===== config.mk =====
export PLATFORM = ihp-sg13g2
export DESIGN_NAME = train_sequencer
export DESIGN_NICKNAME = d
export VERILOG_FILES = /design/src/rtl/train_sequencer.sv
export SDC_FILE = /design/constraint.sdc
export NUM_CORES = 1
export LEC_CHECK = 0
export ABC_AREA = 1
export BUFFER_PORTS_ARGS = -buffer_cell sg13g2_buf_1
export CAP_MARGIN = 10
export CORE_AREA = 20 20 83 86
export CTS_BUF_LIST = sg13g2_buf_16
export DETAILED_ROUTE_END_ITERATION = 12
export DIE_AREA = 0 0 103 106
export MAX_ROUTING_LAYER = Metal4
export PLACE_DENSITY = 0.67
export SLEW_MARGIN = 30
export SYNTH_ARGS = -nofsm -noshare
export SYNTH_HDL_FRONTEND = slang
export SYNTH_SLANG_ARGS = --single-unit

===== constraint.sdc =====
create_clock -name iCLK -period 1.15 [get_ports iCLK]
set_input_delay 0.1725 -clock iCLK [delete_from_list [all_inputs] [get_ports iCLK]]
set_output_delay 0.1725 -clock iCLK [all_outputs]
set_load 0.01 [all_outputs]

===== src/rtl/train_sequencer.sv =====
// train_sequencer: drives a layer pipeline through NE training epochs of NS
// samples each, followed by one inference (test) pass over the same samples.
// Sample indices are issued over a valid/ready channel with at most MAXOUT
// samples in flight; each sample returns one completion token.
// Optional feature: define TRAIN_SEQUENCER_ACCURACY_EN to count hit flags
// returned during the test pass on oCorrect (otherwise oCorrect is 0).
module train_sequencer #(
  parameter int NS     = 16,
  parameter int NE     = 4,
  parameter int MAXOUT = 4
) (
  input  logic                 iCLK,
  input  logic                 iRST,
  input  logic                 iStart,
  output logic                 oMode,
  output logic                 oValid_BM_Index,
  input  logic                 iReady_BM_Index,
  output logic [$clog2(NS):0]  oData_BM_Index,
  input  logic                 iValid_AS_Done,
  output logic                 oReady_AS_Done,
  input  logic                 iData_AS_Done,
  output logic                 oBusy,
  output logic                 oDone,
  output logic                 oErr,
  output logic [$clog2(NE):0]  oEpoch,
  output logic [$clog2(NS):0]  oCorrect
);

  localparam int IW = $clog2(NS) + 1;
  localparam int EW = $clog2(NE) + 1;
  localparam int OW = $clog2(MAXOUT) + 1;

  localparam logic [IW-1:0] NS_L   = IW'(NS);
  localparam logic [IW-1:0] LAST_L = IW'(NS - 1);
  localparam logic [EW-1:0] NE_L   = EW'(NE);
  localparam logic [OW-1:0] MAX_L  = OW'(MAXOUT);

  typedef enum logic [2:0] {
    IDLE,
    TRAIN,
    DRAIN_T,
    TEST,
    DRAIN_E,
    DONE
  } state_t;

  state_t        state, stateNext;
  logic [IW-1:0] issued;
  logic [OW-1:0] outstanding;
  logic [EW-1:0] epochNext;
  logic          canIssue;
  logic          fire;
  logic          doneAccept;
  logic          spurious;
  logic          startRun;
  logic          clrIssue;
  logic          epochInc;

  assign canIssue       = (issued < NS_L) && (outstanding < MAX_L);
  assign fire           = oValid_BM_Index && iReady_BM_Index;
  assign doneAccept     = iValid_AS_Done && (outstanding != '0);
  assign spurious       = iValid_AS_Done && (outstanding == '0);
  assign epochNext      = oEpoch + EW'(1);
  assign oData_BM_Index = issued;
  assign oReady_AS_Done = 1'b1;

  // State register.
  always_ff @(posedge iCLK) begin
    if (iRST) state <= IDLE;
    else      state <= stateNext;
  end

  // Next-state decode and state-derived outputs/controls.
  always_comb begin
    stateNext       = state;
    oValid_BM_Index = 1'b0;
    oMode           = 1'b0;
    oBusy           = 1'b0;
    oDone           = 1'b0;
    startRun        = 1'b0;
    clrIssue        = 1'b0;
    epochInc        = 1'b0;
    case (state)
      IDLE, DONE: begin
        oDone = (state == DONE);
        if (iStart) begin
          startRun  = 1'b1;
          stateNext = TRAIN;
        end
      end
      TRAIN: begin
        oMode           = 1'b1;
        oBusy           = 1'b1;
        oValid_BM_Index = canIssue;
        if (canIssue && iReady_BM_Index && (issued == LAST_L)) stateNext = DRAIN_T;
      end
      DRAIN_T: begin
        oMode = 1'b1;
        oBusy = 1'b1;
        // Mode may only flip once every training sample has come back.
        if (outstanding == '0) begin
          epochInc  = 1'b1;
          clrIssue  = 1'b1;
          stateNext = (epochNext == NE_L) ? TEST : TRAIN;
        end
      end
      TEST: begin
        oBusy           = 1'b1;
        oValid_BM_Index = canIssue;
        if (canIssue && iReady_BM_Index && (issued == LAST_L)) stateNext = DRAIN_E;
      end
      DRAIN_E: begin
        oBusy = 1'b1;
        if (outstanding == '0) stateNext = DONE;
      end
      default: stateNext = IDLE;
    endcase
  end

  // Issue/outstanding counters, epoch counter and sticky error flag.
  always_ff @(posedge iCLK) begin
    if (iRST) begin
      issued      <= '0;
      outstanding <= '0;
      oEpoch      <= '0;
      oErr        <= 1'b0;
    end else if (startRun) begin
      issued      <= '0;
      outstanding <= '0;
      oEpoch      <= '0;
      oErr        <= 1'b0;
    end else begin
      if (clrIssue)  issued <= '0;
      else if (fire) issued <= issued + IW'(1);
      case ({fire, doneAccept})
        2'b10:   outstanding <= outstanding + OW'(1);
        2'b01:   outstanding <= outstanding - OW'(1);
        default: outstanding <= outstanding;
      endcase
      if (epochInc) oEpoch <= epochNext;
      if (spurious) oErr   <= 1'b1;
    end
  end

`ifdef TRAIN_SEQUENCER_ACCURACY_EN
  logic countHit;
  assign countHit = doneAccept && iData_AS_Done && ((state == TEST) || (state == DRAIN_E))
                    && (oCorrect < NS_L);

  // Saturating count of hits returned during the test pass.
  always_ff @(posedge iCLK) begin
    if (iRST || startRun) oCorrect <= '0;
    else if (countHit)    oCorrect <= oCorrect + IW'(1);
  end
`else
  logic unusedHitData;
  assign unusedHitData = iData_AS_Done;
  assign oCorrect      = '0;
`endif

endmodule


==> summary.md, run 1 <==
| Metric | Value |
|---|---|
| Rows | 16 |
| Post-route DRC | 0 |
| Most frequent cells in the layout | 24 x nand2_1, 22 x nor2_1, 18 x buf_1 |
| Num tapcells | 0 |
| Longest Clk Path Bufs | 2 |
| Outcome | finished clean |
| Die area | 10920 um2 |
| Setup violations, final | 0 |
| Worst slack, placed | 0.1111 ns |
| Final setup TNS | 0 ns |
| Num CTS Buffers | 5 |
| Crit Path Category | register to primary output |
| Ys Warns | 1 |
| Clock Skew | 0.001134 ns |
| Final hold violations | 0 |
| Final Cycle Share | 91.31% |
| Area of the core | 3774 um2 |
| Crit end category | primary output |
| Most common cell after layout, fill and taps aside | nand2_1 |
| CTS HTree Levels | 2 |
| Sequential Power Share | 39.3% |
| Mapped Area | 1655 um2 |
| CTS tree | built |
| Leakage | 110.9 nW |
| Clk sinks | 15 |
| Post-synthesis sequential area ratio | 44.41% |
| GR Overflow Total | 0 |
| Post-DP HPWL | 2452 um |
| Routability cong. | 0.6243 |
| Synthesized area per cell | 12.73 um2 |
| Clock Latency Late Sink | 0.13 ns |
| Synth Register Bits | 15 |
| Worst hold path stage count | 3 |
| Total power | 2.296 mW |
| # IOs | 25 |
| Final net count | 174 |
| Worst-Margin Slew | 0.2197 ns |
| CP arrival | 0.88 ns |
| Peak VDD IR | 7.786 mV |
| Slew headroom | 91.24% |
| Clk pwr share | 35.9% |
| Die width | 103 um |
| Area growth from synthesis to layout | 27.85% |
| ANT nets after route | 0 |
| Min-Delay Path Class | input port to register |
| CTS root buffer | buf_16 |
| Final worst slack | 0.09995 ns |
| DRT iter0 DRCs | 34 |
| Worst Path Required | 0.98 ns |
| Max-fanout violation count | 0 |
| Total GRT Usage | 5.820% |
| Synth cell types | 20 |
| Largest net degree at the start of global routing | 7 |
| Max Clk Rate | 952.3 MHz |
| Clk slew on worst S/H paths | 0.02 ns |
| Syn Inst Count | 130 |
| CP startpoint kind | register |
| First-pass GRT wire length | 4860 um |
| Fin crit period | 1.050 ns |
| Max-cap violations | 0 |
| Pre-antenna DRT Iters | 4 |
| Critical path peak fanout | 6 |
| Die height | 106 um |
| Unrepaired setup endpoints after global routing | no |
| Avg WL per Cell | 17.62 um |
| Starting Density | 43.85% |
| I/O Buffers | 17 |
| Vias in the first global route | 859 |
| Internal | 1.690 mW |
| Sw Ratio | 26.41% |
| N_diodes | 0 |
| Ratio of cells with drive above 1 in the final layout | 8.383% |
| Vias per inst | 4.904 |
| Vias | 819 |
| Initial antenna violation count | 0 |
| Routed WL | 2942 um |
| Pwr Density | 1085 nW/um2 |
| Layout fillers | 230 |
| Combinational Power Share | 24.8% |
| Slew Limit Fails | 0 |
| Switching pwr | 0.6064 mW |
| R2R depth | 8 |
kinds of logic after synthesis:
group	after synthesis	synth area share [%]
DFF	15	44.41
buffers and inverters	23	8.553
other	2	0.8772
AOI/OAI and AO/OA	13	7.671
and+or+nand+nor	75	36.73
xor gates and xnor gates	2	1.754
critical path, cell delays in order (launching register included):
cell and delay [ns]:
dfrbpq_1 0.20, inv_1 0.08, nor2_2 0.14, inv_1 0.11, o21ai_1 0.10, buf_1 0.11
final cells by class:
type / count / area [um2] / share of cell area [%]
tie cells: 21 / 152.4 / 7.204
clock inverters: 1 / 5.443 / 0.2573
flip-flops and latches: 15 / 734.8 / 34.73
multi-input cells: 90 / 767.5 / 36.28
inverters: 17 / 97.98 / 4.631
repair buffers: 18 / 130.6 / 6.175
clock buffers: 5 / 226.8 / 10.72
power by group through the flow:
| stage | Combinational, mW | Sequential (mW) | Clock (mW) |
|---|---|---|---|
| 3_3_place_gp | 0.558 | 0.906 | 0 |
| 4_1_cts | 0.575 | 0.905 | 0.841 |
| 6_report | 0.570 | 0.903 | 0.823 |
| 5_1_grt | 0.665 | 0.914 | 0.858 |
| 2_1_floorplan | 0.421 | 0.906 | 0 |
| 3_5_place_dp | 0.573 | 0.909 | 0 |
worst paths after layout:
kind / slack, ns / start / endpoint
worst max register to register: 0.13 / state[0] / outstanding[1]
worst max-delay path: 0.1 / state[0] / oMode
worst min-delay path: 0.25 / iValid_AS_Done / oErr
worst min register to register: 0.29 / oErr / oErr
cells in the mapped netlist:
cell type | n | area, um2
nand2_1 | 25 | 181.4
nor2_1 | 22 | 159.7
dfrbpq_1 | 15 | 734.8
inv_1 | 14 | 76.20
nand3_1 | 8 | 72.58
nor3_1 | 8 | 72.58
a21oi_1 | 7 | 63.50
nor2b_1 | 7 | 63.50
buf_1 | 6 | 43.55
inv_2 | 3 | 21.77
o21ai_1 | 3 | 27.22
a22oi_1 | 2 | 21.70
nand2_2 | 2 | 21.77
xnor2_1 | 2 | 29.03
a21oi_2 | 1 | 14.52
nand2b_1 | 1 | 9.072
nor2_2 | 1 | 10.89
nor3_2 | 1 | 16.33
tiehi | 1 | 7.258
tielo | 1 | 7.258
repair_timing:
item	4_1_cts	5_1_grt
hold buffers	0	0
setup buffers	0	0
endpoints found under the setup margin	0	1
resized for setup	0	1
metal layers:
metal   vias to the layer above  GRT usage (%)  routed length [um]
Metal4                        0              0                   9
Metal2                      349          10.21                1569
Metal3                        4          6.847                1363
Metal1                      466              -                   -
Metal5                        -              -                   0
stage by stage:
step / instance area [um2] / cells / hold WS, ns / utilization, %
finish: 2116 / 167 / 0.2513 / 56.06
detailed placement: 1880 / 161 / 0.2865 / 49.81
global route: 2116 / 167 / 0.2763 / 56.06
CTS: 2112 / 167 / 0.2499 / 55.96
global placement: 1880 / 161 / 0.2822 / 49.81
floorplan: 1793 / 149 / 0.2926 / -
registers in the layout, indices dropped and copies added, names as in the netlist:
register        flops
state               3
oData_BM_Index      5
oEpoch              3
oErr                1
outstanding         3
Power figures use the tool's default switching activity.
==> run 2, diff against run 1 <==
Settings changed: ABC_AREA 1 to not set.
==> summary.md, run 2 <==
| Metric | Value |
|---|---|
| Outcome | finished clean |
| Mux contribution to synthesized area | 1.095% |
| Clock Skew | 0.001193 ns |
| Cell count after placement | 140 |
| Syn Inst Count | 107 |
| Vias per inst | 4.993 |
| Synth top area share | 44.36% |
| Simple-gate area share of the yosys netlist | 30.12% |
| Post_cts resized | 0 |
| I/O Buffers | 17 |
| Finished layout cell area | 2103 um2 |
| Synthesized area per cell | 15.48 um2 |
| Area growth from synthesis to layout | 26.94% |
| Most frequent cells in the layout | 23 x buf_1, 16 x tiehi, 15 x dfrbpq_1 |
| Synth cell types | 34 |
| Worst Path Required | 1.16 ns |
| Reg-to-reg slack, setup | 0.10 ns |
| Area of the core | 3774 um2 |
| Max FFs per register | 5 |
| Max incr delay on CP | 0.26 ns |
| Worst hold margin | 0.2024 ns |
| Post-synthesis sequential area ratio | 44.36% |
| Dominant synthesized flop cell | dfrbpq_1 |
| Peak VDD IR | 7.865 mV |
| Unrepaired setup endpoints after global routing | no |
| Routability cong. | 0.6467 |
| CTS hold repair buffers | 0 |
| Synth Register Bits | 15 |
| Compound-Gate Fraction of Synth Area | 8.215% |
| Largest net degree at the start of global routing | 9 |
| Rows | 16 |
| Worst-Margin Slew | 0.1737 ns |
| Final worst slack | 0.1025 ns |
| Ys Warns | 1 |
| Most common cell in the netlist | dfrbpq_1 |
| Vias in the first global route | 765 |
| Slew Limit Fails | 0 |
| Clock Latency Late Sink | 0.13 ns |
| Ratio of cells with drive above 1 in the final layout | 8.219% |
| Crit Path Category | register to register |
| Die height | 106 um |
| Slew headroom | 93.07% |
| Pre-antenna DRT Iters | 4 |
| CTS root buffer | buf_16 |
| Starting Density | 43.89% |
| CP startpoint kind | register |
| Die width | 103 um |
| Setup Fix Bufs, Post-CTS | 0 |
| Max-fanout violation count | 0 |
| Final Cycle Share | 91.09% |
| CTS HTree Levels | 2 |
| Critical path peak fanout | 5 |
| Max Clk Rate | 954.7 MHz |
| Max-cap violations | 0 |
| CTS tree | built |
| Num CTS Buffers | 5 |
| Routed WL | 2734 um |
| DRT iter0 DRCs | 22 |
| Setup violations, final | 0 |
| First-pass GRT wire length | 4428 um |
| Yosys top cell by area | dfrbpq_1 |
| Leakage | 114.8 nW |
| Initial antenna violation count | 0 |
| Main combinational cell family by area after synthesis | simple AND/OR/NAND/NOR gates |
| Largest cells by area after synthesis | dfrbpq_1 44%, nor2_1 5.3%, xor2_1 4.4% |
| Min-Delay Path Class | input port to register |
| GR Overflow Total | 0 |
| CP arrival | 1.06 ns |
| Routed wl Metal4 | 20 um |
| Clk slew on worst S/H paths | 0.02 ns |
| # IOs | 25 |
| Final setup TNS | 0 ns |
| Fin cells | 146 |
| Num tapcells | 0 |
| Vias | 729 |
| Crit end category | register |
| Clk sinks | 15 |
| Area after DPL | 1871 um2 |
| Mapped Area | 1657 um2 |
| Avg WL per Cell | 18.73 um |
| Post-route DRC | 0 |
| Metal3 WL | 1184 um |
| Die area | 10920 um2 |
| ANT nets after route | 0 |
| Longest Clk Path Bufs | 2 |
| N_diodes | 0 |
| XOR/XNOR Fraction of Synth Area | 7.886% |
| CP Cell Sequence | nor3_2 -> and4_2 -> nand3_1 -> xor2_1 -> nor2_2 |
| Wl on Metal2 | 1529 um |
| Final net count | 153 |
| Worst slack, placed | 0.1027 ns |
| Total GRT Usage | 5.387% |
| Most common cell after layout, fill and taps aside | buf_1 |
| Pwr Density | 767.4 nW/um2 |
| Final hold violations | 0 |
| Worst path slowest cell | and4_2 |
| Post-DP HPWL | 2212 um |
| Fin crit period | 1.047 ns |
| Synth cell count leaders | 15 x dfrbpq_1, 12 x nor2_1, 7 x a21oi_1, 7 x nand2_1 |
## run 2: cell types whose count changed in the layout (fill, tap and decap cells not counted), moves of 4 or more
cell,before,now
nand2_1,24,7
nand2b_1,1,5
buf_1,18,23
nor2b_1,7,0
xor2_1,0,5
nor2_1,22,12
inv_1,15,7
## run 2: cell families after synthesis
family | count (synthesis)
buf+inv | 15
mux | 1
compound gates | 13
flops | 15
other cells | 2
xor+xnor | 9
simple gates | 52
## run 2: worst paths after layout
| check | from | cells past startpoint | end |
|---|---|---|---|
| max | outstanding[1] | 5 | oEpoch[2] |
| min | iRST | 2 | state[1] |
| max reg2reg | outstanding[1] | 5 | oEpoch[2] |
| min reg2reg | oErr | 2 | oErr |
## run 2: per-layer routing
layer   vias up  part of all wire (%)  global-route usage, %
Metal1      421                     -                      -
Metal2      301                    56                  9.379
Metal3        7                    43                  6.386
Metal4        0                  0.73                      0
Metal5        -                     0                      -
## run 2: critical path, delay by kind of cell (launching register included)
kind,cells,cell delay (ns)
flops,1,0.21
simple gates,4,0.59
xor+xnor,1,0.12
## run 2: final cells by class
type                       count  area (um2)
clock buffer                   5       226.8
clock inverter                 1       5.443
fill                         222        1671
inverter                       6       32.66
multi-input combinational     75       783.8
sequential                    15       734.8
tie                           21       152.4
timing repair buffer          23       166.9
## run 2: per-stage QoR
step / power (mW) / util, %
6_report: 1.614 / 55.72
5_1_grt: 1.662 / 55.72
4_1_cts: 1.628 / 55.72
3_5_place_dp: 0.7985 / 49.57
3_3_place_gp: 0.7974 / 49.57
2_1_floorplan: 0.7834 / -
## run 2: power by group
group | internal [mW] | total [mW] | switching, mW
sequential | 0.718 | 0.721 | 0.00352
combinational | 0.0286 | 0.0734 | 0.0448
clock | 0.633 | 0.819 | 0.186
